This run uses the ASAP7 PDK with modified .lib files. The gates' delay, capacitance and power values were changed, so the results differ from those of the original ASAP7. The other PDK files (.lef, .gds, wire RC) are unchanged.

===== src/rtl/matrix_loader.sv =====
// -----------------------------------------------------------------------------
// matrix_loader
//   Upstream feeder for the 3x3 matrix multiplier. Collects 18 stream elements
//   (A row-major, then B row-major) over a valid/ready handshake into registered
//   operand outputs, pulses Load for one cycle, then holds the operands until
//   the multiplier reports Done.
//
// Ports:
//   clk        in   clock, rising-edge
//   Reset      in   asynchronous active-low reset
//   Ain        in   WIDTH  stream element
//   Ain_valid  in   Ain holds a valid element
//   Ain_ready  out  loader can accept an element (state-only, low in reset)
//   Clear      in   synchronous flush of the current collection
//   Done       in   completion flag from the multiplier
//   A00..A22   out  WIDTH  A operands, row-major
//   B00..B22   out  WIDTH  B operands, row-major
//   Load       out  one-cycle start pulse
//   Count      out  5  elements accepted in the current collection (0..18)
//   Err        out  sticky timeout flag
//
// Optional feature: define MATRIX_LOADER_TIMEOUT_EN to enable the WAIT-state
// timeout (TIMEOUT cycles) and the sticky Err flag. Without it Err is 0.
// -----------------------------------------------------------------------------
module matrix_loader #(
  parameter int WIDTH   = 8,
  parameter int TIMEOUT = 64
) (
  input  logic             clk,
  input  logic             Reset,
  input  logic [WIDTH-1:0] Ain,
  input  logic             Ain_valid,
  output logic             Ain_ready,
  input  logic             Clear,
  input  logic             Done,
  output logic [WIDTH-1:0] A00, A01, A02, A10, A11, A12, A20, A21, A22,
  output logic [WIDTH-1:0] B00, B01, B02, B10, B11, B12, B20, B21, B22,
  output logic             Load,
  output logic [4:0]       Count,
  output logic             Err
);

  typedef enum logic [1:0] {ST_COLLECT, ST_FIRE, ST_WAIT} state_t;

  state_t           r_state;
  state_t           w_next;
  logic [WIDTH-1:0] r_op [0:17];
  logic [4:0]       r_count;
  logic             w_xfer;
  logic             w_timeout;

  // Clear drops any element offered in the same cycle.
  assign w_xfer = Ain_valid & Ain_ready & ~Clear;

`ifdef MATRIX_LOADER_TIMEOUT_EN
  localparam int CW = $clog2(TIMEOUT + 1);
  localparam logic [CW-1:0] TO_LAST = CW'(TIMEOUT - 1);

  logic [CW-1:0] r_wait_cnt;
  logic          r_err;

  // Done sampled on the last allowed cycle still wins over the timeout.
  assign w_timeout = (r_state == ST_WAIT) && !Done && (r_wait_cnt == TO_LAST);

  always_ff @(posedge clk or negedge Reset) begin
    if (!Reset) begin
      r_wait_cnt <= '0;
    end else if ((r_state == ST_WAIT) && (w_next == ST_WAIT)) begin
      r_wait_cnt <= r_wait_cnt + 1'b1;
    end else begin
      r_wait_cnt <= '0;
    end
  end

  always_ff @(posedge clk or negedge Reset) begin
    if (!Reset) begin
      r_err <= 1'b0;
    end else if (Clear) begin
      r_err <= 1'b0;
    end else if (w_timeout) begin
      r_err <= 1'b1;
    end
  end
`else
  // Timeout disabled: constant-false for any legal TIMEOUT.
  assign w_timeout = (TIMEOUT < 0);
`endif

  // State register
  always_ff @(posedge clk or negedge Reset) begin
    if (!Reset) begin
      r_state <= ST_COLLECT;
    end else begin
      r_state <= w_next;
    end
  end

  // Next-state logic
  always_comb begin
    w_next = r_state;
    case (r_state)
      ST_COLLECT: if (w_xfer && (r_count == 5'd17)) w_next = ST_FIRE;
      ST_FIRE:    w_next = ST_WAIT;
      ST_WAIT:    if (Done || w_timeout) w_next = ST_COLLECT;
      default:    w_next = ST_COLLECT;
    endcase
    if (Clear) w_next = ST_COLLECT;
  end

  // Outputs decoded from the state register only
  always_comb begin
    Ain_ready = Reset && (r_state == ST_COLLECT);
    Load      = (r_state == ST_FIRE);
`ifdef MATRIX_LOADER_TIMEOUT_EN
    Err       = r_err;
`else
    Err       = 1'b0;
`endif
  end

  // Element counter: cleared on Clear or on leaving WAIT (Done / timeout).
  always_ff @(posedge clk or negedge Reset) begin
    if (!Reset) begin
      r_count <= 5'd0;
    end else if (Clear || ((r_state == ST_WAIT) && (w_next == ST_COLLECT))) begin
      r_count <= 5'd0;
    end else if (w_xfer) begin
      r_count <= r_count + 5'd1;
    end
  end

  // Operand registers: only Reset clears them; a transfer writes slot Count.
  always_ff @(posedge clk or negedge Reset) begin
    if (!Reset) begin
      for (int i = 0; i < 18; i++) r_op[i] <= '0;
    end else if (w_xfer) begin
      r_op[r_count] <= Ain;
    end
  end

  assign Count = r_count;

  assign A00 = r_op[0];
  assign A01 = r_op[1];
  assign A02 = r_op[2];
  assign A10 = r_op[3];
  assign A11 = r_op[4];
  assign A12 = r_op[5];
  assign A20 = r_op[6];
  assign A21 = r_op[7];
  assign A22 = r_op[8];
  assign B00 = r_op[9];
  assign B01 = r_op[10];
  assign B02 = r_op[11];
  assign B10 = r_op[12];
  assign B11 = r_op[13];
  assign B12 = r_op[14];
  assign B20 = r_op[15];
  assign B21 = r_op[16];
  assign B22 = r_op[17];

endmodule


===== config.mk =====
export PLATFORM = asap7
export DESIGN_NAME = matrix_loader
export DESIGN_NICKNAME = d
export VERILOG_FILES = /design/src/rtl/matrix_loader.sv
export SDC_FILE = /design/constraint.sdc
export NUM_CORES = 1
export LEC_CHECK = 0
export BUFFER_PORTS_ARGS = -buffer_cell BUFx2_ASAP7_75t_R
export CORE_ASPECT_RATIO = 1.4
export CORE_MARGIN = 3
export CORE_UTILIZATION = 45
export CORNER = WC
export DETAILED_ROUTE_END_ITERATION = 8
export GPL_TIMING_DRIVEN = 0
export PLACE_DENSITY = 0.69
export SYNTH_ARGS = -nofsm -noshare
export SYNTH_HDL_FRONTEND = slang
export SYNTH_SLANG_ARGS = --single-unit
export TNS_END_PERCENT = 20
export WC_NLDM_LIB_FILES = /design/modified/asap7sc7p5t_AO_RVT_SS_nldm_211120.lib /design/modified/asap7sc7p5t_INVBUF_RVT_SS_nldm_220122.lib /design/modified/asap7sc7p5t_OA_RVT_SS_nldm_211120.lib /design/modified/asap7sc7p5t_SIMPLE_RVT_SS_nldm_211120.lib /design/modified/asap7sc7p5t_SEQ_RVT_SS_nldm_220123.lib

===== constraint.sdc =====
# times in ps, capacitances in fF
create_clock -name clk -period 775 [get_ports clk]
set_input_delay 0 -clock clk [delete_from_list [all_inputs] [get_ports clk]]
set_output_delay 0 -clock clk [all_outputs]
set_load 1 [all_outputs]

===== asap7_excerpts/config.mk =====
# From asap7/config.mk (excerpt)
# The design's config.mk overrides what is set with ?=.
export DONT_USE_CELLS          = *x1p*_ASAP7* *xp*_ASAP7*
export DONT_USE_CELLS          += SDF* ICG*
export MIN_ROUTING_LAYER       ?= M2
export MIN_CLK_ROUTING_LAYER   ?= M4
export MAX_ROUTING_LAYER       ?= M7

===== asap7_excerpts/tech.lef =====
# From asap7/lef/asap7_tech_1x_201209.lef (excerpt)
LAYER M1
  TYPE ROUTING ;
  DIRECTION VERTICAL ;
  PITCH 0.036 ;
  WIDTH 0.018 ;
END M1
LAYER M2
  TYPE ROUTING ;
  DIRECTION HORIZONTAL ;
  WIDTH 0.018 ;
  PITCH 0.045 0.036 ;
END M2
LAYER M3
  TYPE ROUTING ;
  DIRECTION VERTICAL ;
  PITCH 0.036 ;
  WIDTH 0.018 ;
END M3
LAYER M4
  TYPE ROUTING ;
  DIRECTION HORIZONTAL ;
  PITCH 0.048 ;
  WIDTH 0.024 ;
END M4
LAYER M5
  TYPE ROUTING ;
  DIRECTION VERTICAL ;
  PITCH 0.048 ;
  WIDTH 0.024 ;
END M5
LAYER M6
  TYPE ROUTING ;
  DIRECTION HORIZONTAL ;
  PITCH 0.064 ;
  WIDTH 0.032 ;
END M6
LAYER M7
  TYPE ROUTING ;
  DIRECTION VERTICAL ;
  PITCH 0.064 ;
  WIDTH 0.032 ;
  TYPE ROUTING ;
  DIRECTION VERTICAL ;
END M7
# From asap7/lef/asap7sc7p5t_28_R_1x_220121a.lef (excerpt)
SITE asap7sc7p5t
  CLASS CORE ;
  SIZE 0.054 BY 0.270 ;
END asap7sc7p5t

===== asap7_excerpts/setRC.tcl =====
# From asap7/setRC.tcl (excerpt)
# Resistance in kohm and capacitance in fF, per um of wire. Final timing uses extracted values instead.
set_layer_rc -layer M2 -resistance 4.62311E-02 -capacitance 1.84542E-01
set_layer_rc -layer M3 -resistance 3.63251E-02 -capacitance 1.53955E-01
set_layer_rc -layer M4 -resistance 2.03083E-02 -capacitance 1.89434E-01
set_layer_rc -layer M5 -resistance 1.93005E-02 -capacitance 1.71593E-01
set_layer_rc -layer M6 -resistance 1.18619E-02 -capacitance 1.76146E-01
set_layer_rc -layer M7 -resistance 1.25311E-02 -capacitance 1.47030E-01
set_wire_rc -signal -resistance 3.23151E-02 -capacitance 1.73323E-01
set_wire_rc -clock -resistance 5.13971E-02 -capacitance 1.44549E-01

===== asap7_excerpts/modified/cells.lib =====
/* modified .lib (not the original values) */
/* Excerpt of the modified library that the flow read. It holds, for a selection of cell families,
   the type with the most instances after synthesis of run 1. It also covers part of the worst setup
   path after synthesis of run 1. Delay tables are given for some arcs of that path, cut to the rows
   and columns near its slews and loads. Further tables are examples, with their first few index
   points only. Units and nominal conditions, the same in each file, are given once. Everything else
   is left out. */
/* /design/modified/asap7sc7p5t_AO_RVT_SS_nldm_211120.lib (modified) */
library (asap7sc7p5t_AO_RVT_SS_nldm_211120) {
  delay_model : table_lookup;
  capacitive_load_unit (1,ff);
  leakage_power_unit : "1pW";
  time_unit : "1ps";
  voltage_unit : "1V";
  input_threshold_pct_fall : 50;
  input_threshold_pct_rise : 50;
  nom_voltage : 0.63;
  output_threshold_pct_fall : 50;
  output_threshold_pct_rise : 50;
  slew_lower_threshold_pct_fall : 10;
  slew_lower_threshold_pct_rise : 10;
  slew_upper_threshold_pct_fall : 90;
  slew_upper_threshold_pct_rise : 90;
  lu_table_template (delay_template_7x7_x1) {
    variable_1 : input_net_transition;
    variable_2 : total_output_net_capacitance;
  }
  power_lut_template (power_template_7x7_x1) {
    variable_1 : input_transition_time;
    variable_2 : total_output_net_capacitance;
  }
  cell (AO21x1_ASAP7_75t_R) {
    area : 0.08748;
    leakage_power () {
      value : 1180.72;
    }
    pin (Y) {
      direction : output;
      function : "(A1 * A2) + (B)";
      max_capacitance : 46.08;
      internal_power () {
        related_pin : "B";
        when : "(!A1 * !A2)";
        rise_power (power_template_7x7_x1) {
          index_1 ("5, 10");
          index_2 ("0.72, 1.44");
          values ( \
            "0.0677053, 0.0699263", \
            "0.0657441, 0.0680511" \
          );
        }
      }
    }
    pin (A1) {
      direction : input;
      capacitance : 0.540231;
    }
    pin (A2) {
      direction : input;
      capacitance : 0.554665;
    }
    pin (B) {
      direction : input;
      capacitance : 0.555598;
    }
  }
  cell (AO21x2_ASAP7_75t_R) {
    area : 0.10206;
    pin (Y) {
      direction : output;
      function : "(A1 * A2) + (B)";
      max_capacitance : 92.16;
      timing () {
        related_pin : "A2";
        timing_sense : positive_unate;
        timing_type : combinational;
        cell_rise (delay_template_7x7_x1) {
          index_1 ("10, 20, 40");
          index_2 ("1.44, 2.88, 5.76");
          values ( \
            "16.9743, 20.1651, 25.7063", \
            "18.7658, 21.9142, 27.4562", \
            "22.2375, 25.3719, 30.8976" \
          );
        }
      }
    }
    pin (A1) {
      direction : input;
      capacitance : 0.540701;
    }
    pin (A2) {
      direction : input;
      capacitance : 0.55617;
    }
    pin (B) {
      direction : input;
      capacitance : 0.556802;
    }
  }
}
/* /design/modified/asap7sc7p5t_INVBUF_RVT_SS_nldm_220122.lib (modified) */
library (asap7sc7p5t_INVBUF_RVT_SS_nldm_211120) {
  lu_table_template (delay_template_7x7_x1) {
    variable_1 : input_net_transition;
    variable_2 : total_output_net_capacitance;
  }
  power_lut_template (power_template_7x7_x1) {
    variable_1 : input_transition_time;
    variable_2 : total_output_net_capacitance;
  }
  cell (BUFx12f_ASAP7_75t_R) {
    area : 0.26244;
    pin (Y) {
      direction : output;
      function : "A";
      max_capacitance : 368.64;
      timing () {
        related_pin : "A";
        timing_sense : positive_unate;
        timing_type : combinational;
        cell_rise (delay_template_7x7_x1) {
          index_1 ("10, 20, 40, 80");
          index_2 ("5.76, 11.52");
          values ( \
            "19.3978, 22.7457", \
            "22.4896, 25.8158", \
            "28.0075, 31.3644", \
            "35.7961, 39.2529" \
          );
        }
      }
    }
    pin (A) {
      direction : input;
      capacitance : 1.84942;
    }
  }
  cell (BUFx2_ASAP7_75t_R) {
    area : 0.0729;
    leakage_power () {
      value : 2338.52;
    }
    pin (Y) {
      direction : output;
      function : "A";
      max_capacitance : 92.16;
    }
    pin (A) {
      direction : input;
      capacitance : 0.430525;
    }
  }
  cell (INVx1_ASAP7_75t_R) {
    area : 0.04374;
    leakage_power () {
      value : 480.867;
    }
    pin (Y) {
      direction : output;
      function : "!A";
      max_capacitance : 46.08;
      timing () {
        related_pin : "A";
        timing_sense : negative_unate;
        timing_type : combinational;
        cell_rise (delay_template_7x7_x1) {
          index_1 ("5, 10");
          index_2 ("0.72, 1.44, 2.88");
          values ( \
            "6.55778, 9.65138, 15.7599", \
            "7.72563, 10.8406, 16.9561" \
          );
        }
      }
      internal_power () {
        related_pin : "A";
        rise_power (power_template_7x7_x1) {
          index_1 ("5, 10");
          index_2 ("0.72, 1.44, 2.88");
          values ( \
            "0.0786203, 0.079834, 0.0806968", \
            "0.0763728, 0.0781028, 0.0791198" \
          );
        }
      }
    }
    pin (A) {
      direction : input;
      capacitance : 0.497739;
    }
  }
}
/* /design/modified/asap7sc7p5t_OA_RVT_SS_nldm_211120.lib (modified) */
library (asap7sc7p5t_OA_RVT_SS_nldm_211120) {
  lu_table_template (delay_template_7x7_x1) {
    variable_1 : input_net_transition;
    variable_2 : total_output_net_capacitance;
  }
  cell (OA21x2_ASAP7_75t_R) {
    area : 0.10206;
    leakage_power () {
      value : 1796.89;
    }
    pin (Y) {
      direction : output;
      function : "(A1 * B) + (A2 * B)";
      max_capacitance : 92.16;
      timing () {
        related_pin : "A1";
        timing_sense : positive_unate;
        timing_type : combinational;
        cell_rise (delay_template_7x7_x1) {
          index_1 ("5, 10, 20");
          index_2 ("1.44, 2.88, 5.76");
          values ( \
            "23.5539, 28.0796, 35.9787", \
            "24.7482, 29.2801, 37.1818", \
            "27.4409, 31.9513, 39.859" \
          );
        }
      }
    }
    pin (A1) {
      direction : input;
      capacitance : 0.389884;
    }
    pin (A2) {
      direction : input;
      capacitance : 0.412622;
    }
    pin (B) {
      direction : input;
      capacitance : 0.404022;
    }
  }
}
/* /design/modified/asap7sc7p5t_SIMPLE_RVT_SS_nldm_211120.lib (modified) */
library (asap7sc7p5t_SIMPLE_RVT_SS_nldm_211120) {
  lu_table_template (delay_template_7x7_x1) {
    variable_1 : input_net_transition;
    variable_2 : total_output_net_capacitance;
  }
  cell (AND2x4_ASAP7_75t_R) {
    area : 0.1458;
    pin (Y) {
      direction : output;
      function : "(A * B)";
      max_capacitance : 184.32;
      timing () {
        related_pin : "B";
        timing_sense : positive_unate;
        timing_type : combinational;
        cell_rise (delay_template_7x7_x1) {
          index_1 ("10, 20, 40");
          index_2 ("2.88, 5.76");
          values ( \
            "25.8176, 30.9334", \
            "28.854, 33.9534", \
            "34.4603, 39.5498" \
          );
        }
      }
    }
    pin (A) {
      direction : input;
      capacitance : 0.705082;
    }
    pin (B) {
      direction : input;
      capacitance : 0.677006;
    }
  }
  cell (AND3x1_ASAP7_75t_R) {
    area : 0.08748;
    leakage_power () {
      value : 1884.75;
    }
    pin (Y) {
      direction : output;
      function : "(A * B * C)";
      max_capacitance : 46.08;
    }
    pin (A) {
      direction : input;
      capacitance : 0.406014;
    }
    pin (B) {
      direction : input;
      capacitance : 0.378238;
    }
    pin (C) {
      direction : input;
      capacitance : 0.377654;
    }
  }
  cell (NAND2x1_ASAP7_75t_R) {
    area : 0.08748;
    leakage_power () {
      value : 877.114;
    }
    pin (Y) {
      direction : output;
      function : "(!A) + (!B)";
      max_capacitance : 46.08;
      timing () {
        related_pin : "A";
        timing_sense : negative_unate;
        timing_type : combinational;
        cell_rise (delay_template_7x7_x1) {
          index_1 ("5, 10, 20");
          index_2 ("0.72, 1.44");
          values ( \
            "9.05772, 11.9298", \
            "10.0526, 12.9494", \
            "12.1933, 15.0725" \
          );
        }
      }
    }
    pin (A) {
      direction : input;
      capacitance : 0.758417;
    }
    pin (B) {
      direction : input;
      capacitance : 0.758044;
    }
  }
  cell (NOR2x1_ASAP7_75t_R) {
    area : 0.08748;
    leakage_power () {
      value : 1812.39;
    }
    pin (Y) {
      direction : output;
      function : "(!A * !B)";
      max_capacitance : 46.08;
      timing () {
        related_pin : "A";
        timing_sense : negative_unate;
        timing_type : combinational;
        cell_rise (delay_template_7x7_x1) {
          index_1 ("5, 10, 20");
          index_2 ("0.72, 1.44");
          values ( \
            "7.39069, 9.85524", \
            "8.2557, 10.7385", \
            "9.75317, 12.2546" \
          );
        }
      }
    }
    pin (A) {
      direction : input;
      capacitance : 1.02482;
    }
    pin (B) {
      direction : input;
      capacitance : 1.04166;
    }
  }
  cell (OR2x2_ASAP7_75t_R) {
    area : 0.08748;
    leakage_power () {
      value : 2456.07;
    }
    pin (Y) {
      direction : output;
      function : "(A) + (B)";
      max_capacitance : 92.16;
      timing () {
        related_pin : "A";
        timing_sense : positive_unate;
        timing_type : combinational;
        cell_rise (delay_template_7x7_x1) {
          index_1 ("5, 10, 20");
          index_2 ("1.44, 2.88, 5.76");
          values ( \
            "22.2639, 26.7926, 34.9892", \
            "23.8711, 28.3955, 36.6179", \
            "26.9164, 31.4291, 39.6317" \
          );
        }
      }
    }
    pin (A) {
      direction : input;
      capacitance : 0.430461;
    }
    pin (B) {
      direction : input;
      capacitance : 0.443007;
    }
  }
  cell (TIEHIx1_ASAP7_75t_R) {
    area : 0.04374;
    leakage_power () {
      value : 0.756108;
    }
    pin (H) {
      direction : output;
      function : "1";
    }
  }
  cell (XNOR2x2_ASAP7_75t_R) {
    area : 0.16038;
    leakage_power () {
      value : 4099.95;
    }
    pin (Y) {
      direction : output;
      function : "(A * B) + (!A * !B)";
      max_capacitance : 92.16;
      timing () {
        related_pin : "A";
        timing_sense : positive_unate;
        timing_type : combinational;
        when : "B";
        cell_rise (delay_template_7x7_x1) {
          index_1 ("5, 10, 20");
          index_2 ("1.44, 2.88, 5.76");
          values ( \
            "23.8472, 28.2482, 35.8523", \
            "24.8368, 29.2394, 36.8443", \
            "26.7874, 31.1819, 38.7892" \
          );
        }
      }
    }
    pin (A) {
      direction : input;
      capacitance : 0.820994;
    }
    pin (B) {
      direction : input;
      capacitance : 0.7815;
    }
  }
}
/* /design/modified/asap7sc7p5t_SEQ_RVT_SS_nldm_220123.lib (modified) */
library (asap7sc7p5t_SEQ_RVT_SS_nldm_220123) {
  lu_table_template (delay_template_7x7) {
    variable_1 : input_net_transition;
    variable_2 : total_output_net_capacitance;
  }
  power_lut_template (passive_power_template_7x1) {
    variable_1 : input_transition_time;
  }
  cell (DFFASRHQNx1_ASAP7_75t_R) {
    area : 0.37908;
    leakage_power () {
      value : 5486.01;
    }
    pin (QN) {
      direction : output;
      function : "IQN";
      max_capacitance : 46.08;
      timing () {
        related_pin : "CLK";
        timing_sense : non_unate;
        timing_type : rising_edge;
        cell_rise (delay_template_7x7) {
          index_1 ("5, 10");
          index_2 ("1.44, 2.88, 5.76");
          values ( \
            "44.2772, 51.4229, 63.2497", \
            "45.2613, 52.4049, 64.2312" \
          );
        }
      }
    }
    pin (CLK) {
      direction : input;
      capacitance : 0.447001;
      internal_power () {
        when : "(!D * !RESETN * !SETN * !QN)";
        rise_power (passive_power_template_7x1) {
          index_1 ("5, 10, 20");
          values ( \
            "0.171937, 0.170664, 0.168647" \
          );
        }
      }
    }
    pin (D) {
      direction : input;
      capacitance : 0.543645;
    }
    pin (RESETN) {
      direction : input;
      capacitance : 0.725146;
    }
    pin (SETN) {
      direction : input;
      capacitance : 1.0572;
    }
    ff (IQN,IQNN) {
      clear : "!SETN";
      clocked_on : "CLK";
      next_state : "!D";
      preset : "!RESETN";
    }
  }
}

# results with the modified .lib
### After elaboration in Yosys (flattened, before gate mapping)

Index checks and enable logic that the tools add are counted.
W data, S select, Z words.

* register bits after elaboration: 151
* latch bits: 0
* RAM bits: 0
* memory bits (read-only): 0
* bits of input ports: 13
* output and inout bits: 152
* word-level logic and storage cells: 47
* memories: 0

* add/subtract/negate cells: 1
* multiply operators: 0
* div/mod/pow operators: 0
* order comparisons: 2
* equal/unequal tests: 3
* shift operators: 0
* muxes and demuxes: 9
* bitwise gates (word level): 4
* reductions and logical operators: 8

Operators with widths (number)
* $bwmux W144: 1
* $demux W8 S5: 1
* $mux W5: 2
* $mux W8: 1
* $ge A6 B6 Y1 const B: 1
* $lt A6 B1 Y1 const B: 1
* $mux W2: 3
* $not A5 Y6: 1
* $pmux W2 S3: 1
* $add A5 B1 Y5 const B: 1
* $eq A5 B5 Y1 const B: 1
* $logic_and A1 B1 Y1: 4
* $logic_not A2 Y1: 2
* $and A1 B1 Y1: 2
* $eq A2 B1 Y1 const B: 1
* $eq A2 B2 Y1 const B: 1
* $reduce_bool A2 Y1: 1
* $logic_or A1 B1 Y1: 1
* $not A1 Y1: 1

### Logic depth before layout (Yosys ltp)

Gate-level depths: netlist of run 1.

* word-level depth: 12
* depth in mapped cells: 8
* gate-level depth less buffers: 6

### Worst setup path before layout of run 1

Ideal clock, no wire load.

* kind: register -> register
* from: register r_state[1]
* to: register r_op (netlist bit A21[0])
* setup time: 17.1 ps
* arrival time: 268.1 ps
* setup slack: 489.8 ps
* cell stages (with the launch flop): 8
* path buffers: 3
* clock period less this slack: 285.2 ps
* cells stage by stage: DFFASRHQNx1 AND4x1 BUFx6f BUFx12f AND5x2 BUFx12f AND2x4 AO21x2

* cells in the longest elaborated chain, start to end: 4

Ends and longest elaborated chain
* from (decl): line 45 `state_t r_state;`
* from (signal assigned): line 94 `r_state <= w_next;`
* $logic_not A2 Y1: line 112 `Ain_ready = Reset && (r_state == ST_COLLECT);`
* $logic_and A1 B1 Y1: line 112
* $and A1 B1 Y1 (2 in a row): line 53 `assign w_xfer = Ain_valid & Ain_ready & ~Clear;`
* to (signal, indexed assignment): line 137 `r_op[r_count] <= Ain;`
* to (decl): line 47 `logic [WIDTH-1:0] r_op [0:17];`

Every way passes these cells.
A chain may end at the register's enable or synchronous reset.

### Final worst setup path of run 1

* from: input Reset
* to: register r_op (netlist bit B02[7])

* cells in the longest elaborated chain, start to end: 3

Ends and longest elaborated chain
* from (decl): line 30 `input logic Reset,`
* $logic_and A1 B1 Y1: line 112
* $and A1 B1 Y1 (2 in a row): line 53

Every way passes these cells.

### Cells and area after synthesis of run 1, for the excerpt's cell types

Instances and area
* INVx1: number 154, total area 6.736 um^2
* DFFASRHQNx1: number 151, total area 57.241 um^2
* AO21x1: number 104, total area 9.098 um^2
* NOR2x1: number 54, total area 4.724 um^2
* AND3x1: number 46, total area 4.024 um^2
* BUFx2: number 41, total area 2.989 um^2
* AO21x2: number 32, total area 3.266 um^2
* OA21x2: number 12, total area 1.225 um^2
* OR2x2: number 9, total area 0.787 um^2
* NAND2x1: number 6, total area 0.525 um^2
* BUFx12f: number 5, total area 1.312 um^2
* AND2x4: number 4, total area 0.583 um^2
* XNOR2x2: number 2, total area 0.321 um^2
* TIEHIx1: number 1, total area 0.044 um^2
* other types (13): number 98, total area 10.789 um^2
* total: number 719, total area 103.664 um^2

### Cell delays on the worst setup path before layout of run 1

Ideal clock, no wire load.

* kind: register -> register
* clock arrival at the launching flip-flop: 0.0 ps

Arcs
* DFFASRHQNx1: timing arc CLK->QN, transitions rise->rise, input transition 0.0 ps, fanout 5, load capacitance 2.26 fF, cell delay 47.4 ps, output arrival 47.4 ps
* AND4x1: timing arc A->Y, transitions rise->rise, input transition 28.3 ps, fanout 1, load capacitance 0.95 fF, cell delay 42.8 ps, output arrival 90.2 ps
* BUFx6f: timing arc A->Y, transitions rise->rise, input transition 23.9 ps, fanout 10, load capacitance 5.36 fF, cell delay 26.0 ps, output arrival 116.2 ps
* BUFx12f: timing arc A->Y, transitions rise->rise, input transition 16.3 ps, fanout 10, load capacitance 6.14 fF, cell delay 21.6 ps, output arrival 137.7 ps
* AND5x2: timing arc E->Y, transitions rise->rise, input transition 12.3 ps, fanout 1, load capacitance 1.85 fF, cell delay 55.9 ps, output arrival 193.7 ps
* BUFx12f: timing arc A->Y, transitions rise->rise, input transition 26.0 ps, fanout 9, load capacitance 10.11 fF, cell delay 26.7 ps, output arrival 220.4 ps
* AND2x4: timing arc B->Y, transitions rise->rise, input transition 16.6 ps, fanout 8, load capacitance 4.45 fF, cell delay 30.6 ps, output arrival 251.0 ps
* AO21x2: timing arc A2->Y, transitions rise->rise, input transition 21.9 ps, fanout 1, load capacitance 0.54 fF, cell delay 17.1 ps, output arrival 268.1 ps

* arrival time: 268.1 ps
* required time: 757.9 ps
* setup slack: 489.8 ps

# results with the modified .lib
==> run metrics, run 1 <==
vias in the first global route 6,789; Seq/Total Area, Yosys 0.5522; share of cells above drive strength 1 0.3458; H-tree lvl count 4; 1st-pass router iterations 4; Worst-Margin Slew 131.5 ps; vias per cell 6.144; ANT cells 0; FMAX 2794 MHz; GR Overflow Total 0; die area 451.1 sq um; vias post-DR 7,551; FILL cells 1,287; Sink Count 151; total chip power 303.7 uW; Die H 23.96 um; fin. max-slew vios 0; Syn Area/Cell 0.1442 sq um; Routed WL 2788 um; Horiz. Die Dim 18.83 um; Critical Path Start Type input pin; Post-route DRC 0; M2 WL 942 um; Power Dens Cells 2252 mW/mm^2; status complete, no violations; VDD IR-drop max 0.9685 mV; unrepaired setup endpoints after global routing no; Top Family by Delay on Critical Path buffers and inverters; Detail Route Antenna Nets 0; PortBufs 155; Hold Crit Class in -> reg; area grow syn2layout 30.07%; root buffer cell BUFx4; nets 1,099; routability cong. 0.5445; routed length on M4 368 um; Clock Latency Late Sink 98 ps; critical path class in -> reg; Hold WS 6.847 ps; Max clock buf depth 2; critical path data arrival time 431 ps; initial core utilization 0.4615; Total Routing Usage GR 0.07312; initial DRC count 197; CP required 848 ps; leakage 1852 nW; post-CTS setup buffers 0; Synth area leaders DFFASRHQNx1 (55%), AO21x1 (8.8%), INVx1 (6.5%); Final min period 357.8 ps; Final Hold Vio Count 0; Post-Synthesis Cells 719; Yosys top cell by area DFFASRHQNx1; Rel. slew slack 0.5890; dpl hpwl 2026 um; Yosys cell types 27; fin crit share 0.4617; final setup violation count 0; CP Cell Sequence BUFx2, BUFx2, BUFx2, BUFx6f, BUFx2, BUFx24, AND4x1, BUFx6f, BUFx12f, AND4x1, BUFx3, BUFx4f, AO21x1, BUFx2; critical path peak fanout 58; Ys Warns 1; Reg clk slew, reported paths 19 ps; WL/cell 2.269 um; M3 Wirelength 1391 um; first-pass GRT wire length 4093 um; largest net degree at the start of global routing 59; largest stage delay on the critical path 54 ps; Crit-path slowest cell AND4x1; CP endpoint kind flop; final clock skew 6.298 ps; Post-CTS Hold Buffers 40; FF+latch count, synth 151; Buf+Inv Stages, Crit Path 11; Ports 165; Num CTS Buffers 17; Mapped Area 103.7 sq um; Post-Route Setup TNS 0 ps; CTS tree done; Top cell by count, worst path BUFx2; Synth top area share 0.5522; core area 224.6 sq um; row cnt 65; maxcap violations 0
==> power by group <==
group          leakage, nW  total (mW)  switching, mW  internal (mW)
Combinational         1200      0.0440         0.0281         0.0146
Clock                  129       0.135         0.0721         0.0633
Sequential             525       0.124        0.00384          0.120
Total                 1850       0.304          0.104          0.198
==> worst paths after layout <==
check	from	to	slack, ps	cells past startpoint
max in group asynchronous	Reset	A02[3]$_DFFE_PN0P_	682	6
min reg2reg	B11[2]$_DFFE_PN0P_	B11[2]$_DFFE_PN0P_	52	2
max reg2reg	r_state[1]$_DFF_PN0_	B02[7]$_DFFE_PN0P_	455	8
min	Ain[2]	B12[2]$_DFFE_PN0P_	7	4
min in group asynchronous	Reset	A10[4]$_DFFE_PN0P_	24	6
max	Reset	B02[7]$_DFFE_PN0P_	417	14
==> area by class of cell <==
type                    instances  area [sq um]  share of cell area
clock inverters                 9        0.8165            0.006055
plain buffers                  70         6.692             0.04963
flip-flops and latches        151         57.24              0.4245
multi-input cells             341         32.85              0.2436
tie cells                     152         6.648             0.04931
well taps                     130         3.791             0.02811
inverters                     155         6.794             0.05039
repair buffers                198         15.34              0.1138
clock buffers                  23         4.666             0.03460
==> per-layer routing <==
metal,up-vias,track usage,part of all wire
M1,2793,-,-
M7,-,0,0
M2,4156,0.1420,0.34
M5,0,0.01776,0.031
M6,0,0,0
M3,499,0.1509,0.50
M4,103,0.04528,0.13
==> per-stage QoR <==
step                        util  setup WS, ps  std cells  area, sq um
after floorplan                -         489.8        869        110.2
after global placement    0.5579         28.53       1154        125.3
after detailed placement  0.5622         379.3       1156        126.3
after CTS                 0.6000         438.6       1228        134.8
after global routing      0.6003         413.1       1229        134.8
final                     0.6003         417.2       1229        134.8
==> layout by cell type (no fill, tap or decap), drive strengths merged <==
cell type and count:
AND3 46, AO32 1, DFFASRHQN 151, OR2 9, XNOR2 2, AND5 6, AND4 5, TIELO 1
AOI21 41, TIEHI 151, NOR2 54, AO22 1, OA31 1, INV 164, AO21 136, OA21 12
AND2 21, BUF 291, NAND2 6
==> cells in the mapped netlist <==
library cell    n
AO21x1        104
BUFx6f          3
AO22x1          1
BUFx12f         5
AO21x2         32
AO32x1          1
AND5x1          4
NOR2x1         54
AND2x4          4
TIEHIx1         1
BUFx4f          4
AND4x1          5
OR2x2           9
XNOR2x2         2
BUFx2          41
INVx2           1
OA21x2         12
AOI21x1        41
NAND2x1         6
TIELOx1         1
AND3x1         46
BUFx3          17
DFFASRHQNx1   151
OA31x2          1
AND5x2          2
AND2x2         17
INVx1         154
==> cell families after synthesis <==
group | synth area share
xor gates and xnor gates | 0.003094
and+or+nand+nor | 0.1321
other | 0.0008439
DFF | 0.5522
AOI/OAI and AO/OA | 0.1817
buffers and inverters | 0.1301
==> tightest hold or removal path, stage by stage <==
cell and delay [ps]:
BUFx2 19, BUFx2 27, BUFx2 45, AO21x1 23
No activity file was read; power rests on OpenSTA's default activity.
==> inputs of run 2 (changes only) <==
--- a/config.mk
+++ b/config.mk
@@ -5,6 +5,7 @@
 export SDC_FILE = /design/constraint.sdc
 export NUM_CORES = 1
 export LEC_CHECK = 0
+export ABC_AREA = 1
 export BUFFER_PORTS_ARGS = -buffer_cell BUFx2_ASAP7_75t_R
 export CORE_ASPECT_RATIO = 1.4
 export CORE_MARGIN = 3
@@ -12,7 +13,7 @@
 export CORNER = WC
 export DETAILED_ROUTE_END_ITERATION = 8
 export GPL_TIMING_DRIVEN = 0
-export PLACE_DENSITY = 0.69
+export PLACE_DENSITY = 0.7
 export SYNTH_ARGS = -nofsm -noshare
 export SYNTH_HDL_FRONTEND = slang
 export SYNTH_SLANG_ARGS = --single-unit
==> constraint.sdc (replaced) <==
# times in ps, capacitances in fF
create_clock -name clk -period 300 [get_ports clk]
set_input_delay 0 -clock clk [delete_from_list [all_inputs] [get_ports clk]]
set_output_delay 0 -clock clk [all_outputs]
set_load 1 [all_outputs]
# results with the modified .lib
==> run 2 against run 1 <==
  * Cell count up 7.7%
  * Critical path depth stayed put
  * Critical endpoint is now A12[3]$_DFFE_PN0P_
  * First-iteration DRC count decreased by 27%
  * Global-route usage is essentially flat
  * Setup slack worse by 410 ps
  * Synthesized cell count is 11% higher
  * Total power rose by 150%
  * Flip-flop and latch count unchanged
  * Cell area grew 11%
  * Count of clock-buffer cells in the layout down 1
  * Sequential share of layout area decreased by 4.3 points
  * Utilization is 1.9 points lower
==> run metrics, run 2 <==
most frequent cells in the layout BUFx2 (224), INVx1 (164), DFFASRHQNx1 (151), TIEHIx1 (151), NAND2x1 (124); Mapped Area 118.6 sq um; Synth top area share 0.4826; status complete, no violations; Top FF cell, synth DFFASRHQNx1; Ports 165; WL/cell 2.276 um; routed length on M4 428 um; maxcap violations 0; Ys Warns 1; largest net degree at the start of global routing 49; die area 497.1 sq um; ys async rst share 1.000; Syn Area/Cell 0.1486 sq um; Power Dens Cells 5028 mW/mm^2; vias in the first global route 7,434; Non-Filler Instances 1,324; DP Cell Count 1,247; Seq/Total Area, Yosys 0.4826; Yosys top cell by area DFFASRHQNx1; final clock skew 6.614 ps; 1st-pass router iterations 4; first-pass GRT wire length 4469 um; ANT cells 0; VDD IR-drop max 2.113 mV; Hold Crit Class in -> reg; nets 1,186; Die H 25.21 um; CTS tree done; core area 258.2 sq um; FF+latch count, synth 151; DR top layer M5; Post-Route Setup TNS 0 ps; unrepaired setup endpoints after global routing no; Post-Synthesis Cells 798; leakage 1798 nW; Total Routing Usage GR 0.07332; vias per cell 6.030; routability cong. 0.5562; pre-CTS setup slack 34.27 ps; fin util 0.5814; critical path peak fanout 33; row cnt 70; Horiz. Die Dim 19.72 um; M2 WL 1032 um; CP required 371 ps; Sink Count 151; Final Hold Vio Count 0; H-tree lvl count 4; Routed WL 3014 um; area grow syn2layout 26.58%; most common cell in the netlist INVx1; most common cell after layout, fill and taps aside BUFx2; post-CTS setup buffers 0; initial core utilization 0.4593; fin. max-slew vios 0; share of cells above drive strength 1 0.2711; Synth area leaders DFFASRHQNx1 (48%), NAND2x1 (9.1%), INVx1 (6.0%); PortBufs 156; fin crit share 0.9844; setup ws final 4.668 ps; Max clock buf depth 2; vias post-DR 7,984; Worst-Margin Slew 167.7 ps; root buffer cell BUFx4; critical path data arrival time 367 ps; Final min period 295.3 ps; Yosys cell types 29; final setup violation count 0; FILL cells 1,439; GR Overflow Total 0; CP endpoint kind flop; total chip power 754.8 uW; R2R Setup Slk 22 ps; commonest cells in the netlist INVx1 (164), DFFASRHQNx1 (151), NAND2x1 (124), AOI21x1 (59), OAI21x1 (59); Rel. slew slack 0.4758; Clock Latency Late Sink 98 ps; Critical Path Start Type input pin; Reg clk slew, reported paths 19 ps; FMAX 3386 MHz; Post-route DRC 0; M3 Wirelength 1482 um; critical path class in -> reg; Num CTS Buffers 17; initial DRC count 144; dpl hpwl 2323 um; Detail Route Antenna Nets 0
run 2: layout make-up:
class | count | area, sq um | share of cell area
clock inverters | 8 | 0.6853 | 0.004564
multi-input cells | 419 | 48.23 | 0.3213
inverters | 175 | 7.932 | 0.05283
well taps | 140 | 4.082 | 0.02719
repair buffers | 206 | 16.07 | 0.1070
tie cells | 152 | 6.648 | 0.04428
flip-flops and latches | 151 | 57.24 | 0.3813
clock buffers | 22 | 4.126 | 0.02748
plain buffers | 51 | 5.118 | 0.03409
run 2: final timing paths:
| kind | depth (start not counted) | startpoint | endpoint |
|---|---|---|---|
| max in group asynchronous | 7 | Reset | B21[5]$_DFFE_PN0P_ |
| hold / removal | 8 | Ain_valid | Count[4]$_DFFE_PN0P_ |
| setup reg to reg | 8 | r_state[0]$_DFF_PN0_ | A12[3]$_DFFE_PN0P_ |
| min in group asynchronous | 6 | Reset | A22[5]$_DFFE_PN0P_ |
| hold reg to reg | 1 | B00[0]$_DFFE_PN0P_ | B00[0]$_DFFE_PN0P_ |
| setup / recovery | 14 | Reset | A12[3]$_DFFE_PN0P_ |
run 2: power breakdown:
part	total [mW]	internal (mW)	switching, mW	leakage [nW]
clock network	0.321	0.144	0.177	112
registers	0.309	0.304	0.00446	529
logic	0.125	0.0310	0.0930	1160
run 2: cells by family (layout without fill, tap and decap cells):
| group | Yosys count | after routing | share of synthesized area |
|---|---|---|---|
| AO/OA/AOI/OAI | 157 | 157 | 0.1453 |
| other | 2 | 152 | 0.0007376 |
| flip-flops | 151 | 151 | 0.4826 |
| buffers and inverters | 226 | 462 | 0.1100 |
| AND/OR/NAND/NOR | 262 | 262 | 0.2613 |
run 2: timing repair:
item / CTS / global route
resized for setup: 0 / 0
endpoints found under the hold margin: 240 / 0
hold buffers: 47 / 0
run 2: through the flow:
step | hold slack, ps | cell area [sq um]
detailed placement | 17.61 | 141.9
CTS | 0.7238 | 150.1
finish | 4.724 | 150.1
global placement | 35.00 | 140.6
global route | 0.07691 | 150.1
floorplan | -14.97 | 125.2
run 2: worst max-delay path, stage by stage:
cell	delay (ps)
BUFx2	20
BUFx2	23
BUFx2	24
BUFx6f	20
BUFx2	32
BUFx16f	33
NAND3x2	28
NOR3x2	9
BUFx2	48
NAND2x2	22
INVx2	17
BUFx4f	35
AO21x1	22
NAND2x1	8
run 2: routing by layer:
layer | global-route usage | vias up
M7 | 0 | -
M6 | 0 | 0
M5 | 0.01614 | 0
M4 | 0.04687 | 84
M3 | 0.1483 | 478
M2 | 0.1470 | 4405
M1 | - | 3017
==> inputs of run 3 (changes only) <==
--- a/config.mk
+++ b/config.mk
@@ -9,11 +9,11 @@
 export BUFFER_PORTS_ARGS = -buffer_cell BUFx2_ASAP7_75t_R
 export CORE_ASPECT_RATIO = 1.4
 export CORE_MARGIN = 3
-export CORE_UTILIZATION = 45
+export CORE_UTILIZATION = 52
 export CORNER = WC
 export DETAILED_ROUTE_END_ITERATION = 8
 export GPL_TIMING_DRIVEN = 0
-export PLACE_DENSITY = 0.7
+export PLACE_DENSITY = 0.79
 export SYNTH_ARGS = -nofsm -noshare
 export SYNTH_HDL_FRONTEND = slang
 export SYNTH_SLANG_ARGS = --single-unit
# results with the modified .lib
==> run 3 against run 2 <==
  * Total power is 3.2% higher
  * Critical path depth is 7 lower
  * Worst hold slack worse by 3.1 ps
  * Cell area hardly changed
  * Flip-flop and latch count stayed put
  * Non-clock buffer count stayed put
  * Count of clock-buffer cells in the layout is 1 higher
  * Highest routed layer unchanged
==> run metrics, run 3 (synthesis results as in run 2) <==
FMAX 3633 MHz; fin crit share 0.9174; clock share of power 0.444; initial core utilization 0.5326; routed length on M4 437 um; most frequent cells in the layout BUFx2 (225), INVx1 (164), DFFASRHQNx1 (151), TIEHIx1 (151), NAND2x1 (124); Int Pwr 497.6 uW; Detail Route Antenna Nets 0; Final Hold Vio Count 0; worst r2r src r_state[0]$_DFF_PN0_; Horiz. Die Dim 18.76 um; die area 447.9 sq um; Post-route DRC 0; Max clock buf depth 2; PortBufs 156; initial DRC count 109; hold depth 5; cell area after layout 150.2 sq um; combinational share of power 0.160; critical path class reg -> reg; Final min period 275.2 ps; crit path from r_state[0]$_DFF_PN0_; area grow syn2layout 26.66%; ANT cells 0; CP required 378 ps; M2 WL 975 um; Hold Path End B12[3]$_DFFE_PN0P_; hold wc startpoint Ain[3]; setup ws final 24.77 ps; CTS tree done; status complete, no violations; vias per cell 6.113; dpl hpwl 2275 um; R2R Setup Slk 25 ps; fin. max-slew vios 0; placed cell area 141.3 sq um; vias post-DR 8,039; FF-to-FF End A00[4]$_DFFE_PN0P_; final clock skew 5.973 ps; Seq pwr share 0.396; VDD IR-drop max 2.528 mV; most common cell after layout, fill and taps aside BUFx2; Hold Crit Class in -> reg; pre-CTS setup slack 67.98 ps; Routed WL 2984 um; Die H 23.87 um; switching portion of total power 0.3592; Power Dens Cells 5187 mW/mm^2; WL/cell 2.269 um; Num CTS Buffers 17; nets 1,186; Non-Filler Instances 1,315; Reg clk slew, reported paths 20 ps; root buffer cell BUFx4; 1st-pass router iterations 3; DP Cell Count 1,236; GR Overflow Total 0; Critical Path Start Type flop; final setup violation count 0; Ports 165; first-pass GRT wire length 4440 um; Total Routing Usage GR 0.08152; Sink Count 151; M3 Wirelength 1485 um; Clock Latency Late Sink 98 ps; unrepaired setup endpoints after global routing no; leakage 1809 nW; Hold WS 1.645 ps; CP endpoint kind flop; critical path data arrival time 353 ps; post-CTS setup buffers 0; share of cells above drive strength 1 0.2717; routability cong. 0.5592; Worst Reg-to-Reg Cells 7; H-tree lvl count 4; row cnt 65; core area 222.7 sq um; largest net degree at the start of global routing 66; Rel. slew slack 0.3116; vias in the first global route 7,497; Psw 279.9 uW; critical path peak fanout 10; maxcap violations 0; total chip power 779.3 uW; Worst-Margin Slew 220.3 ps
==> run 3: cell types whose count changed in the layout (fill, tap and decap cells not counted), sizes merged <==
cell	before	now
BUF	279	280
==> run 3: what timing repair did <==
action,4_1_cts,5_1_grt
gates resized for setup,0,0
endpoints found under the setup margin,0,0
hold buffers,47,1
hold endpoints to repair,290,1
==> run 3: routing by layer <==
layer,track usage,vias to the layer above,part of all wire
M1,-,3019,-
M7,0,-,0
M4,0.04993,88,0.15
M5,0.01793,0,0.029
M2,0.1590,4461,0.33
M3,0.1702,471,0.50
M6,0,0,0
==> run 3: how the worst max path moves through the flow <==
stage                         endpoint  slack [ps]  depth (start not counted)
finish              A00[4]$_DFFE_PN0P_          25                          7
global route        B20[6]$_DFFE_PN0P_          14                          8
CTS                 A12[3]$_DFFE_PN0P_          24                          8
detailed placement  A20[2]$_DFFE_PN0P_          68                          7
global placement    A10[6]$_DFFE_PN0P_        -299                          8
floorplan           A21[1]$_DFFE_PN0P_          89                          7
==> run 3: area by class of cell <==
type	count	area (sq um)
Sequential cell	151	57.24
Clock buffer	23	4.666
Fill cell	1149	72.48
Buffer	51	5.118
Inverter	175	7.932
Tap cell	130	3.791
Timing Repair Buffer	206	15.82
Multi-Input combinational cell	419	48.23
Tie cell	152	6.648
Clock inverter	8	0.7873
==> run 3: critical path: stages, from the launching register on <==
cell and delay, ps:
DFFASRHQNx1 64, NAND3x2 23, NOR3x2 9, BUFx2 47, NAND3x1 34, BUFx3 45
OAI21x1 16, NAND2x1 11
==> run 3: per-stage QoR <==
step | TNS, ps | util
2_1_floorplan | 0 | -
3_3_place_gp | -58155 | 0.6301
3_5_place_dp | 0 | 0.6344
4_1_cts | 0 | 0.6742
5_1_grt | 0 | 0.6746
6_report | 0 | 0.6746
==> run 3: power groups by stage <==
stage / Clock, mW / Sequential, mW / Combinational [mW]
floorplan: 0 / 0.314 / 0.0782
global route: 0.364 / 0.309 / 0.134
CTS: 0.350 / 0.309 / 0.126
global placement: 0 / 0.316 / 0.118
detailed placement: 0 / 0.314 / 0.120
finish: 0.346 / 0.309 / 0.125
